### src/rtl/sd_piso_serializer.sv
// sd_piso_serializer: parallel-in/serial-out shifter for the SD CMD/DAT pads, MSB first on LANES lanes.
// Latency: beat 0 drives one cycle after start is accepted; done_o pulses one cycle after the last beat.
// Backpressure: none; load_i/start_i outside IDLE are dropped and flagged on ovr_o. Define SER_CRC_EN for per-lane CRC + end bit.
module sd_piso_serializer #(
    parameter int FRAME_W = 48,
    parameter int LANES   = 1,
    parameter int CNT_W   = 6,
    parameter int CRC_W   = 7
) (
    input  logic               sd_clock,
    input  logic               reset,
    input  logic               load_i,
    input  logic [FRAME_W-1:0] frame_i,
    input  logic               start_i,
    input  logic [CNT_W-1:0]   beats_i,
    output logic [LANES-1:0]   serial_o,
    output logic               oe_o,
    output logic               busy_o,
    output logic               done_o,
    output logic               ovr_o
);

    localparam int                NBEATS    = FRAME_W / LANES;
    localparam logic [CNT_W-1:0]  MAX_BEATS = CNT_W'(NBEATS);

    // Elaboration-time guard: frame must split evenly into lanes and the beat
    // counter must hold payload + CRC + end beat without wrapping.
    if ((FRAME_W % LANES) != 0) begin : g_bad_lanes
        $error("sd_piso_serializer: FRAME_W must be a multiple of LANES");
    end
    if ((2 ** CNT_W) <= (NBEATS + CRC_W + 1)) begin : g_bad_cnt_w
        $error("sd_piso_serializer: CNT_W too narrow for FRAME_W/LANES + CRC_W + 1");
    end

    typedef enum logic [2:0] {
        ST_IDLE  = 3'd0,
        ST_SHIFT = 3'd1,
`ifdef SER_CRC_EN
        ST_CRC   = 3'd2,
        ST_END   = 3'd3,
`endif
        ST_DONE  = 3'd4
    } state_t;

    state_t             state_q, state_d;
    logic [FRAME_W-1:0] shreg_q, shreg_d;
    logic [CNT_W-1:0]   count_q, count_d;
    logic [CNT_W-1:0]   beats_q, beats_d;
    logic [CNT_W-1:0]   beats_eff;
    logic [LANES-1:0]   serial_d;
    logic               oe_d;
    logic               busy_d;
    logic               done_d;
    logic               ovr_d;
    logic               req_any;
    logic               last_payload;

`ifdef SER_CRC_EN
    // Polynomial without the implicit top term: CRC16-CCITT for DAT, CRC7 for CMD.
    localparam logic [CRC_W-1:0] CRC_POLY = (CRC_W == 16) ? CRC_W'(16'h1021) : CRC_W'(7'h09);

    logic [LANES-1:0][CRC_W-1:0] crc_q, crc_d;
    logic                        last_crc;

    // One serial CRC step: feedback is the outgoing bit xor the CRC MSB.
    function automatic logic [CRC_W-1:0] crc_step(input logic [CRC_W-1:0] c, input logic b);
        logic fb;
        fb       = b ^ c[CRC_W-1];
        crc_step = {c[CRC_W-2:0], 1'b0} ^ (fb ? CRC_POLY : '0);
    endfunction

    // CRC occupies beats B .. B+CRC_W-1 of the same counter.
    assign last_crc = (count_q == (beats_q + CNT_W'(CRC_W - 1)));
`endif

    // Zero or oversize beat requests fall back to the full frame.
    assign beats_eff    = ((beats_i == '0) || (beats_i > MAX_BEATS)) ? MAX_BEATS : beats_i;
    assign req_any      = load_i | start_i;
    assign last_payload = (count_q == (beats_q - CNT_W'(1)));

    // Next-state and next-output decode; every output is registered below.
    always_comb begin
        state_d  = state_q;
        shreg_d  = shreg_q;
        count_d  = count_q;
        beats_d  = beats_q;
        serial_d = '1;
        oe_d     = 1'b0;
        busy_d   = 1'b0;
        done_d   = 1'b0;
        ovr_d    = 1'b0;
`ifdef SER_CRC_EN
        crc_d    = crc_q;
`endif
        unique case (state_q)
            ST_IDLE: begin
                count_d = '0;
                if (load_i) begin
                    shreg_d = frame_i;
                end
                if (start_i) begin
                    beats_d = beats_eff;
                    busy_d  = 1'b1;
                    state_d = ST_SHIFT;
`ifdef SER_CRC_EN
                    crc_d   = '0;
`endif
                end
            end
            ST_SHIFT: begin
                ovr_d    = req_any;
                busy_d   = 1'b1;
                oe_d     = 1'b1;
                serial_d = shreg_q[FRAME_W-1 -: LANES];
                shreg_d  = shreg_q << LANES;
                count_d  = count_q + CNT_W'(1);
`ifdef SER_CRC_EN
                for (int l = 0; l < LANES; l++) begin
                    crc_d[l] = crc_step(crc_q[l], shreg_q[FRAME_W-LANES+l]);
                end
                if (last_payload) begin
                    state_d = ST_CRC;
                end
`else
                if (last_payload) begin
                    state_d = ST_DONE;
                end
`endif
            end
`ifdef SER_CRC_EN
            ST_CRC: begin
                ovr_d   = req_any;
                busy_d  = 1'b1;
                oe_d    = 1'b1;
                count_d = count_q + CNT_W'(1);
                for (int l = 0; l < LANES; l++) begin
                    serial_d[l] = crc_q[l][CRC_W-1];
                    crc_d[l]    = {crc_q[l][CRC_W-2:0], 1'b0};
                end
                if (last_crc) begin
                    state_d = ST_END;
                end
            end
            ST_END: begin
                ovr_d    = req_any;
                busy_d   = 1'b1;
                oe_d     = 1'b1;
                serial_d = '1;
                state_d  = ST_DONE;
            end
`endif
            ST_DONE: begin
                ovr_d   = req_any;
                done_d  = 1'b1;
                count_d = '0;
                state_d = ST_IDLE;
            end
            default: begin
                state_d = ST_IDLE;
            end
        endcase
    end

    // State register.
    always_ff @(posedge sd_clock) begin
        if (reset) begin
            state_q <= ST_IDLE;
        end else begin
            state_q <= state_d;
        end
    end

    // Datapath and output registers; line idles high with the pad disabled.
    always_ff @(posedge sd_clock) begin
        if (reset) begin
            shreg_q  <= '0;
            count_q  <= '0;
            beats_q  <= '0;
            serial_o <= '1;
            oe_o     <= 1'b0;
            busy_o   <= 1'b0;
            done_o   <= 1'b0;
            ovr_o    <= 1'b0;
`ifdef SER_CRC_EN
            crc_q    <= '0;
`endif
        end else begin
            shreg_q  <= shreg_d;
            count_q  <= count_d;
            beats_q  <= beats_d;
            serial_o <= serial_d;
            oe_o     <= oe_d;
            busy_o   <= busy_d;
            done_o   <= done_d;
            ovr_o    <= ovr_d;
`ifdef SER_CRC_EN
            crc_q    <= crc_d;
`endif
        end
    end

endmodule

### config.mk
export PLATFORM = ihp-sg13g2
export DESIGN_NAME = sd_piso_serializer
export DESIGN_NICKNAME = d
export VERILOG_FILES = /design/src/rtl/sd_piso_serializer.sv
export SDC_FILE = /design/constraint.sdc
export NUM_CORES = 1
export LEC_CHECK = 0
export BUFFER_PORTS_ARGS = -buffer_cell sg13g2_buf_1
export CAP_MARGIN = 15
export CORE_MARGIN = 20
export CORE_UTILIZATION = 45
export DETAILED_ROUTE_END_ITERATION = 7
export PLACE_DENSITY = 0.68
export SKIP_CTS_REPAIR_TIMING = 1
export SYNTH_ARGS = -nofsm -noshare
export SYNTH_HDL_FRONTEND = slang
export SYNTH_SLANG_ARGS = --single-unit
### constraint.sdc
create_clock -name sd_clock -period 2.37 [get_ports sd_clock]
set_input_delay 0.3555 -clock sd_clock [delete_from_list [all_inputs] [get_ports sd_clock]]
set_output_delay 0.3555 -clock sd_clock [all_outputs]
set_load 0.005 [all_outputs]
== Word level (Yosys, flattened, before mapping) ==
Index checks and enable logic that the tools add are counted.
Word-level totals
  flip-flop bits (word level): 68
  input bits: 58
  logic and storage cells: 44
Operators by class
  add/sub/neg operators: 2
  order comparisons: 1
  equality and inequality tests: 6
  mux-type cells: 11
  bitwise logic cells: 3
  reduce and logical (&&, ||, !) cells: 12
Operators with widths (count)
  $pmux W48 S2: 1
  $mux W48: 1
  $pmux W6 S2: 1
  $reduce_or A2 Y1: 4
  $add A6 B1 Y6 const B: 1
  $eq A6 B6 Y1: 1
  $gt A6 B6 Y1 const B: 1
  $logic_not A6 Y1: 1
  $mux W3: 2
  $mux W6: 1
  $ne A2 B2 Y1 const B: 3
  $pmux W3 S2: 1
  $reduce_and A2 Y1: 3
  $sub A6 B1 Y6 const B: 1
  $reduce_bool A2 Y1: 2
  $eq A3 B1 Y1 const B: 1
  $eq A3 B3 Y1 const B: 1
  $logic_not A3 Y1: 1
  $mux W1: 3
  $not A1 Y1: 2
  $pmux W1 S2: 1
  $logic_or A1 B1 Y1: 1
  $or A1 B1 Y1: 1

== Longest topological paths before layout ==
Gate-level depths: netlist of the first run.
  depth after elaboration: 4
  gate-level depth with buffers: 7
  gate-level depth less buffers: 5

== Least setup slack after synthesis of the first run ==
Ideal clock, no wire load.
  kind: input to register
  start: input load_i
  end: register shreg_q[12]
  arrival: 0.931 ns
  path slack: 1.309 ns
  cell stages on the path: 7
  path buffers: 3
  cells stage by stage: buf_2 -> nor2_1 -> nor2_1 -> buf_2 -> buf_1 -> nor2_1 -> nor3_1
Between the ends
  word-level cells in the longest chain between the ends: 2
RTL lines
  start, declared: RTL line 12  | input logic load_i,
  $ne A2 B2 Y1 (no line)
  $reduce_and A2 Y1 (no line)
  end signal, assigned: RTL line 188  | shreg_q <= shreg_d;
  end, declared: RTL line 46  | logic [FRAME_W-1:0] shreg_q, shreg_d;
Every way passes these cells.
A chain may end at the register's enable or synchronous reset.

== Final worst setup path of the first run ==
  start: register state_q[2]
  end: register shreg_q[18]
Between the ends
  word-level cells in the longest chain between the ends: 3
  elaborated cells on any way between the ends: 6
  those cells by class: 2 x eq/ne; 1 x mux; 3 x reduce/logical
RTL lines
  start, declared: RTL line 45  | state_t state_q, state_d;
  start signal, assigned: RTL line 169  | state_q <= state_d;
  $eq A3 B1 Y1 or $logic_not A3 Y1 (tied branches): RTL line 95  | unique case (state_q)
  $reduce_bool A2 Y1 (no line) or $ne A2 B2 Y1 (tied branches)
  $reduce_and A2 Y1 (no line)
Parallel ways exist; a longest one is shown, timed or not.

==> qor.yml, run 1 <==
grt_max_degree: 17
status: "finished, violations left"
core_um2: 13400
grtUsageTotal: 0.0635
endpoint: "shreg_q[18]"
layout-drive-gt1-share: 0.0353
tap_cells: 0
slew_viol_final: 0
mostFrequentLayoutCells: "nor2_1 (109), buf_1 (94), dfrbpq_1 (67), tiehi (67), nor3_1 (49)"
synthCells: 372
drtAntennaViolNets: 0
p_sw_frac: 0.180
overflow: 0
intPower_mw: 2.29
place_congestion: 0.529
whs_path_depth: 3
final_cells: 539
clock_path_buffers: 2
cts_tree: "built"
wirelength_um: 11500
clk_pin_slew_worst_paths_ns: 0.03
crit_fanout: 8
hp-class: "in2reg"
final_common_cell: "nor2_1"
crit_path_end_kind: "flop"
power_frac_seq: 0.597
syn_to_final_growth_pct: 22.2
violations: "fanout limit"
worstPathRequired_ns: 2.58
clkPwrFrac: 0.306
cts-root-buf: "buf_4"
cts_sinks: 67
first_pass_iters: 4
cp_num_buf_inv: 4
rsz0062_at_grt: "no"
maxCapViolations: 0
fmax_ghz: 0.660
routed-via-count: 2819
drc: 0
crit_top_cell: "buf_1"
crit_cells: 8
viasPerCell: 5.23
clock_latency_ns: 0.33
r2r_start: "state_q[2]"
post-route-util: 0.576
drv_fanout: 1
cts_buffers: 17
r2r_end: "shreg_q[18]"
ir_drop_v: 0.00218
metal4_length_um: 190
final_hold_viol_count: 0
ff2ff_setup_slack_ns: 0.86
grt_pass1_vias: 2923
combPwrFrac: 0.097
initial_core_util: 0.472
arrival_ns: 1.73
p_leak_nw: 391
synth.largest_area_cell: "dfrbpq_1"
worst_pin_slew_ns: 0.340
synthesis.area_um2: 6310
port_buffers: 62
cp_slowest_cell: "buf_1"
ys_top_cells_by_area: "dfrbpq_1 (52%), nor2_1 (13%), mux2_1 (12%)"
rows: 30
power_switching_mw: 0.502
die-area_um2: 25100
relSlewSlack: 0.864
die-width_um: 158
die_h_um: 158
wirelength_metal2_um: 6270
syn_area_per_cell_um2: 17.0
start_kind: "flop"
netlist.area_leader.share: 0.520
metal3WireLength_um: 5040
yosys_warnings: 1
rr_worst_depth: 8
num_antenna_cells: 0
path_delay_family: "buffers and inverters"
pre_cts_ws_ns: 0.850
powerDensity_nw_per_um2: 361
worstSetupPathType: "reg2reg"
ys_seq_elements: 67
crit_chain: "inv_2 > nand2_1 > buf_1 > buf_1 > buf_1 > mux2_1 > nor2_1 > nor3_1"
num_io_pins: 63
layout_min_cycle_time_ns: 1.51
setup_tns_ns: 0
period_share: 0.639
grt_first_pass_wirelength_um: 18300
dp_hpwl_um: 9050
worst_slack_ns: 0.856
yosysUniqueCellTypes: 27
crit_start: "state_q[2]"
skew_ns: 0.00296
drt_iter0_drc: 107
ys_seq_area_frac: 0.520
cts_max_level: 4
avgRoutedWirePerCell_um: 21.3
dp_cells: 509
setup_viol: 0
max_stage_delay_ns: 0.26
nNetsFinal: 586
antenna_found_initial: 0
registers in the layout (all words and copies together), names as in the netlist:
name	count
shreg_q	48
busy_o	1
count_q	6
done_o	1
oe_o	1
beats_q	6
serial_o	1
ovr_o	1
state_q	2
cell families (layout without fill, tap and decap cells):
logic type             after synthesis  count (layout)  synth area share
other                                1              67           0.00115
XOR/XNOR                             9               9            0.0207
AND/OR/NAND/NOR                    197             197             0.252
multiplexers                        43              43             0.124
flip-flops                          67              67             0.520
buffers and inverters               32             133            0.0431
AO/OA/AOI/OAI                       23              23            0.0393
final cells by class:
cell class | instances | area (um2)
Tie cell | 67 | 486
Clock buffer | 17 | 392
Clock inverter | 13 | 70.8
Fill cell | 729 | 5670
Timing Repair Buffer | 94 | 682
Multi-Input combinational cell | 272 | 2750
Inverter | 9 | 50.8
Sequential cell | 67 | 3280
power groups by stage:
stage | Combinational (mW) | Clock [mW] | Sequential, mW
3_5_place_dp | 0.269 | 0 | 1.68
2_1_floorplan | 0.206 | 0 | 1.67
3_3_place_gp | 0.263 | 0 | 1.68
6_report | 0.271 | 0.854 | 1.66
5_1_grt | 0.303 | 0.923 | 1.67
4_1_cts | 0.271 | 0.877 | 1.66
tightest hold or removal path, delay by kind of cell:
family,cells,cell delay (ns)
buffers and inverters,1,0.06
AND/OR/NAND/NOR,1,0.04
AO/OA/AOI/OAI,1,0.06
Yosys cell counts (all sizes together):
| cell | instances |
|---|---|
| nand4 | 2 |
| o21ai | 4 |
| nand2b | 6 |
| nor3 | 49 |
| nor4 | 2 |
| nand3 | 7 |
| and3 | 1 |
| nor2 | 109 |
| or2 | 2 |
| xnor2 | 6 |
| inv | 9 |
| dfrbpq | 67 |
| and2 | 3 |
| a21oi | 8 |
| a22oi | 5 |
| xor2 | 3 |
| mux2 | 43 |
| buf | 23 |
| nor2b | 6 |
| a221oi | 5 |
| a21o | 1 |
| nand2 | 10 |
| tiehi | 1 |
per-layer routing:
metal	up-vias	share of wire	GRT usage
Metal1	1562	-	-
Metal2	1223	0.55	0.162
Metal3	34	0.44	0.0999
Metal4	0	0.017	0
Metal5	-	0	0
metrics by stage:
step                power [mW]  instance area (um2)  hold WS (ns)
finish                    2.79                 7720         0.223
global route              2.90                 7720         0.194
CTS                       2.81                 7720         0.201
detailed placement        1.95                 7250         0.283
global placement          1.94                 7250         0.279
floorplan                 1.87                 6790         0.264
worst min-delay path by stage:
stage | from | end | slack [ns]
global placement | shreg_q[47] | serial_o | 0.28
global route | beats_i[2] | beats_q[2] | 0.19
floorplan | shreg_q[47] | serial_o | 0.26
CTS | beats_i[2] | beats_q[2] | 0.20
detailed placement | shreg_q[47] | serial_o | 0.28
finish | beats_i[1] | beats_q[1] | 0.22
No activity file was read; power rests on OpenSTA's default activity.
==> run 2, diff against run 1 <==
- clock period: 2.37 -> 1.5 ns (I/O delays scaled with it)
==> qor.yml, run 2 (synthesis gave the netlist of run 1 again) <==
status: "finished, violations left"
violations: "fanout limit"
drv_fanout: 1  # unchanged
slew_viol_final: 0  # unchanged
final_cells: 544  # +0.93%
cts-root-buf: "buf_4"
setup_tns_ns: 0  # unchanged
path_delay_family: "simple AND/OR/NAND/NOR gates"
tap_cells: 0  # unchanged
dp_hpwl_um: 8900  # -1.6%
drtAntennaViolNets: 0  # unchanged
maxCapViolations: 0  # unchanged
overflow: 0  # unchanged
layout_min_cycle_time_ns: 1.26  # -0.255 ns
clock_path_buffers: 2  # unchanged
place_congestion: 0.523  # -1.2%
dp_cells: 514  # +0.98%
cp_num_buf_inv: 2  # -2
die_h_um: 158  # unchanged
period_share: 0.839  # +0.200
ir_drop_v: 0.00533  # +140%
final_common_cell: "nor2_1"
crit_path_end_kind: "flop"
viasPerCell: 5.18  # -0.92%
core_um2: 13400  # unchanged
initial_core_util: 0.472  # unchanged
worstSetupPathType: "reg2reg"
hp-class: "in2reg"
rsz0062_at_grt: "no"
arrival_ns: 1.45  # -0.28 ns
p_leak_nw: 385  # -1.6%
num_antenna_cells: 0  # unchanged
setup_viol: 0  # unchanged
antenna_found_initial: 0  # unchanged
worstPathRequired_ns: 1.69  # -0.89 ns
crit_start: "state_q[0]"
relSlewSlack: 0.858  # -0.00679
rows: 30  # unchanged
port_buffers: 62  # unchanged
max_stage_delay_ns: 0.29  # +0.03 ns
syn_to_final_growth_pct: 23.0
clock_latency_ns: 0.33  # about the same
die-area_um2: 25100  # unchanged
ff2ff_setup_slack_ns: 0.24  # -0.61 ns
die-width_um: 158  # unchanged
start_kind: "flop"
powerDensity_nw_per_um2: 567  # +57%
r2r_start: "state_q[0]"
num_io_pins: 63  # unchanged
clk_pin_slew_worst_paths_ns: 0.03  # about the same
worst_pin_slew_ns: 0.357  # +0.0170 ns
fmax_ghz: 0.794  # +20%
r2r_end: "shreg_q[28]"
routed-via-count: 2819  # unchanged
rr_worst_depth: 6  # -2
drc: 0  # unchanged
crit_fanout: 8  # unchanged
nNetsFinal: 591  # +0.85%
final_hold_viol_count: 0  # unchanged
crit_cells: 6  # -2
cts_max_level: 4  # unchanged
mostFrequentLayoutCells: "nor2_1 (109), buf_1 (93), dfrbpq_1 (67), tiehi (67), nor3_1 (49)"
crit_top_cell: "nor2_1"
grt_first_pass_wirelength_um: 18100  # -1.1%
top_register: "shreg_q"
layout-drive-gt1-share: 0.0460  # +0.0107
top_regs: "shreg_q: 48 flops, beats_q: 6 flops, count_q: 6 flops"
wirelength_um: 11200  # -2.6%
crit_chain: "buf_1 > nor2_1 > nor2_1 > buf_1 > nor2_1 > nor3_1"
drt_iter0_drc: 120  # +12%
cp_slowest_cell: "nor2_1"
cts_sinks: 67  # unchanged
grtUsageTotal: 0.0618  # -0.00175
cts_tree: "built"
endpoint: "shreg_q[28]"
cts_buffers: 17  # unchanged
avgRoutedWirePerCell_um: 20.6  # -3.5%
first_pass_iters: 4  # unchanged
grt_max_degree: 17  # unchanged
largest_reg_flops: 48  # unchanged
skew_ns: 0.00258  # -0.000380 ns
grt_pass1_vias: 2995  # +2.5%
-- run 2: how the worst min path moves through the flow --
stage	start	endpoint	depth (start not counted)
2_1_floorplan	shreg_q[47]	serial_o	1
3_3_place_gp	shreg_q[47]	serial_o	1
3_5_place_dp	shreg_q[47]	serial_o	1
4_1_cts	beats_i[1]	beats_q[1]	3
5_1_grt	beats_i[0]	beats_q[0]	3
6_report	frame_i[0]	shreg_q[0]	3
-- run 2: metrics by stage --
step	setup WS (ns)	instance area, um2	power, mW	util	hold WS [ns]
floorplan	0.551	6790	2.96	-	0.264
global placement	0.250	7300	3.07	0.545	0.276
detailed placement	0.213	7300	3.08	0.545	0.278
CTS	0.197	7760	4.43	0.580	0.0822
global route	0.105	7760	4.57	0.580	0.0896
finish	0.241	7760	4.40	0.580	0.0975
-- run 2: routing by layer --
layer,global-route usage,wire length (um),up-vias,part of all wire
Metal5,0,0,-,0
Metal3,0.0998,4990,31,0.45
Metal2,0.154,6040,1216,0.54
Metal1,-,-,1572,-
Metal4,0,170,0,0.015
-- run 2: layout make-up --
type | count | area, um2
fill | 746 | 5630
sequential | 67 | 3280
multi-input combinational | 272 | 2750
timing repair buffer | 99 | 729
tie | 67 | 486
clock buffer | 17 | 392
clock inverter | 13 | 70.8
inverter | 9 | 50.8
-- run 2: report_power, final --
group,switching [mW],internal [mW]
clock,0.510,0.828
sequential,0.0472,2.58
combinational,0.225,0.209
-- run 2: worst register-to-register path: stages, from the launching register on --
cell and delay, ns:
dfrbpq_1 0.21, buf_1 0.15, nor2_1 0.06, nor2_1 0.29
buf_1 0.25, nor2_1 0.07, nor3_1 0.10
==> run 3, diff against run 2 <==
- clock period: 1.5 -> 1.2 ns (I/O delays scaled with it)
==> qor.yml, run 3 (synthesis gave the netlist of run 1 again) <==
die-area_um2: 25100  # unchanged
top_register: "shreg_q"
start_kind: "flop"
grt_pass1_vias: 3085  # +3.0%
grt_first_pass_wirelength_um: 18200  # +0.83%
ir_drop_v: 0.0114  # +110%
cts_buffers: 17  # unchanged
skew_ns: 0.00342  # +0.000844 ns
maxCapViolations: 0  # unchanged
mostFrequentLayoutCells: "nor2_1 (109), buf_1 (94), tiehi (67), dfrbpq_1 (66), nor3_1 (49)"
worstSetupPathType: "reg2reg"
cts_sinks: 67  # unchanged
r2r_end: "state_q[2]"
slew_viol_final: 0  # unchanged
dp_cells: 517  # +0.58%
power_mw: 5.52  # +25%
setup_viol: 0  # unchanged
initial_core_util: 0.472  # unchanged
largest_reg_flops: 48  # unchanged
r2r_start: "beats_q[0]"
final_hold_viol_count: 0  # unchanged
top_regs: "shreg_q: 48 flops, beats_q: 6 flops, count_q: 6 flops"
hp-class: "in2reg"
clock_path_buffers: 2  # unchanged
final_common_cell: "nor2_1"
port_buffers: 62  # unchanged
crit_path_end_kind: "flop"
worstPathRequired_ns: 1.42  # -0.27 ns
cts_tree: "built"
post-route-util: 0.584  # +0.00461
crit_fanout: 5  # -3
drv_fanout: 1  # unchanged
layout_min_cycle_time_ns: 1.12  # -0.142 ns
clock_latency_ns: 0.33  # about the same
num_io_pins: 63  # unchanged
cts-root-buf: "buf_4"
die_h_um: 158  # unchanged
fill_cells: 764  # +2.4%
fmax_ghz: 0.895  # +13%
cts_max_level: 4  # unchanged
grt_max_degree: 17  # unchanged
clk_pin_slew_worst_paths_ns: 0.03  # about the same
period_share: 0.931  # +0.0916
final_cells: 548  # +0.74%
drc: 0  # unchanged
crit_start: "beats_q[0]"
syn_to_final_growth_pct: 23.9
core_um2: 13400  # unchanged
powerDensity_nw_per_um2: 705  # +24%
avgRoutedWirePerCell_um: 20.4  # -0.86%
status: "finished, violations left"
overflow: 0  # unchanged
layout-drive-gt1-share: 0.0529  # +0.00696
nNetsFinal: 595  # +0.68%
rows: 30  # unchanged
worst_pin_slew_ns: 0.236  # -0.121 ns
dp_hpwl_um: 8850  # -0.56%
viasPerCell: 5.17  # -0.31%
first_pass_iters: 4  # unchanged
ff2ff_setup_slack_ns: 0.08  # -0.16 ns
drt_iter0_drc: 127  # +5.8%
num_antenna_cells: 0  # unchanged
wirelength_um: 11200  # -0.13%
routed-via-count: 2831  # +0.43%
die-width_um: 158  # unchanged
grtUsageTotal: 0.0629  # +0.00109
arrival_ns: 1.33  # -0.12 ns
antenna_found_initial: 0  # unchanged
tap_cells: 0  # unchanged
relSlewSlack: 0.906  # +0.0483
endpoint: "state_q[2]"
violations: "fanout limit"
p_leak_nw: 378  # -1.8%
place_congestion: 0.528  # +1.0%
drtAntennaViolNets: 0  # unchanged
rr_worst_depth: 5  # -1
[run 3: how the worst min path moves through the flow]
stage / start / end / slack [ns] / cells after the start
2_1_floorplan: reset / done_o / 0.24 / 1
5_1_grt: beats_i[3] / beats_q[3] / 0.04 / 3
4_1_cts: beats_i[0] / beats_q[0] / 0.03 / 3
3_5_place_dp: shreg_q[47] / serial_o / 0.29 / 1
6_report: beats_i[0] / beats_q[0] / 0.04 / 3
3_3_place_gp: shreg_q[47] / serial_o / 0.28 / 1
[run 3: layout make-up]
cell class | instances | area [um2] | area share
timing repair buffer | 103 | 789 | 0.101
clock buffer | 17 | 392 | 0.0501
clock inverter | 13 | 70.8 | 0.00904
tie | 67 | 486 | 0.0621
inverter | 9 | 50.8 | 0.00649
multi-input combinational | 272 | 2750 | 0.352
sequential | 67 | 3280 | 0.420
[run 3: power by group]
part           switching (mW)  internal (mW)
clock network           0.645           1.04
registers              0.0611           3.23
logic                   0.279          0.272
[run 3: per-stage QoR]
stage	setup TNS (ns)	instance area, um2	hold slack [ns]	setup slack [ns]
detailed placement	0	7350	0.286	0.0689
finish	0	7830	0.0400	0.0829
CTS	0	7810	0.0308	0.0610
global placement	0	7350	0.279	0.0917
global route	-0.00211	7830	0.0371	-0.00186
floorplan	0	6790	0.244	0.251
[run 3: worst max-delay path, cell delays in order, from the launching register on]
cell	delay, ns
dfrbpq_1	0.21
nor4_2	0.20
xnor2_1	0.13
a22oi_1	0.08
a221oi_1	0.24
and2_1	0.14
[run 3: metal layers]
layer	global-route usage	vias to the layer above	routed length, um
Metal5	0	-	0
Metal4	0	0	123
Metal3	0.101	33	5010
Metal2	0.157	1217	6050
Metal1	-	1581	-
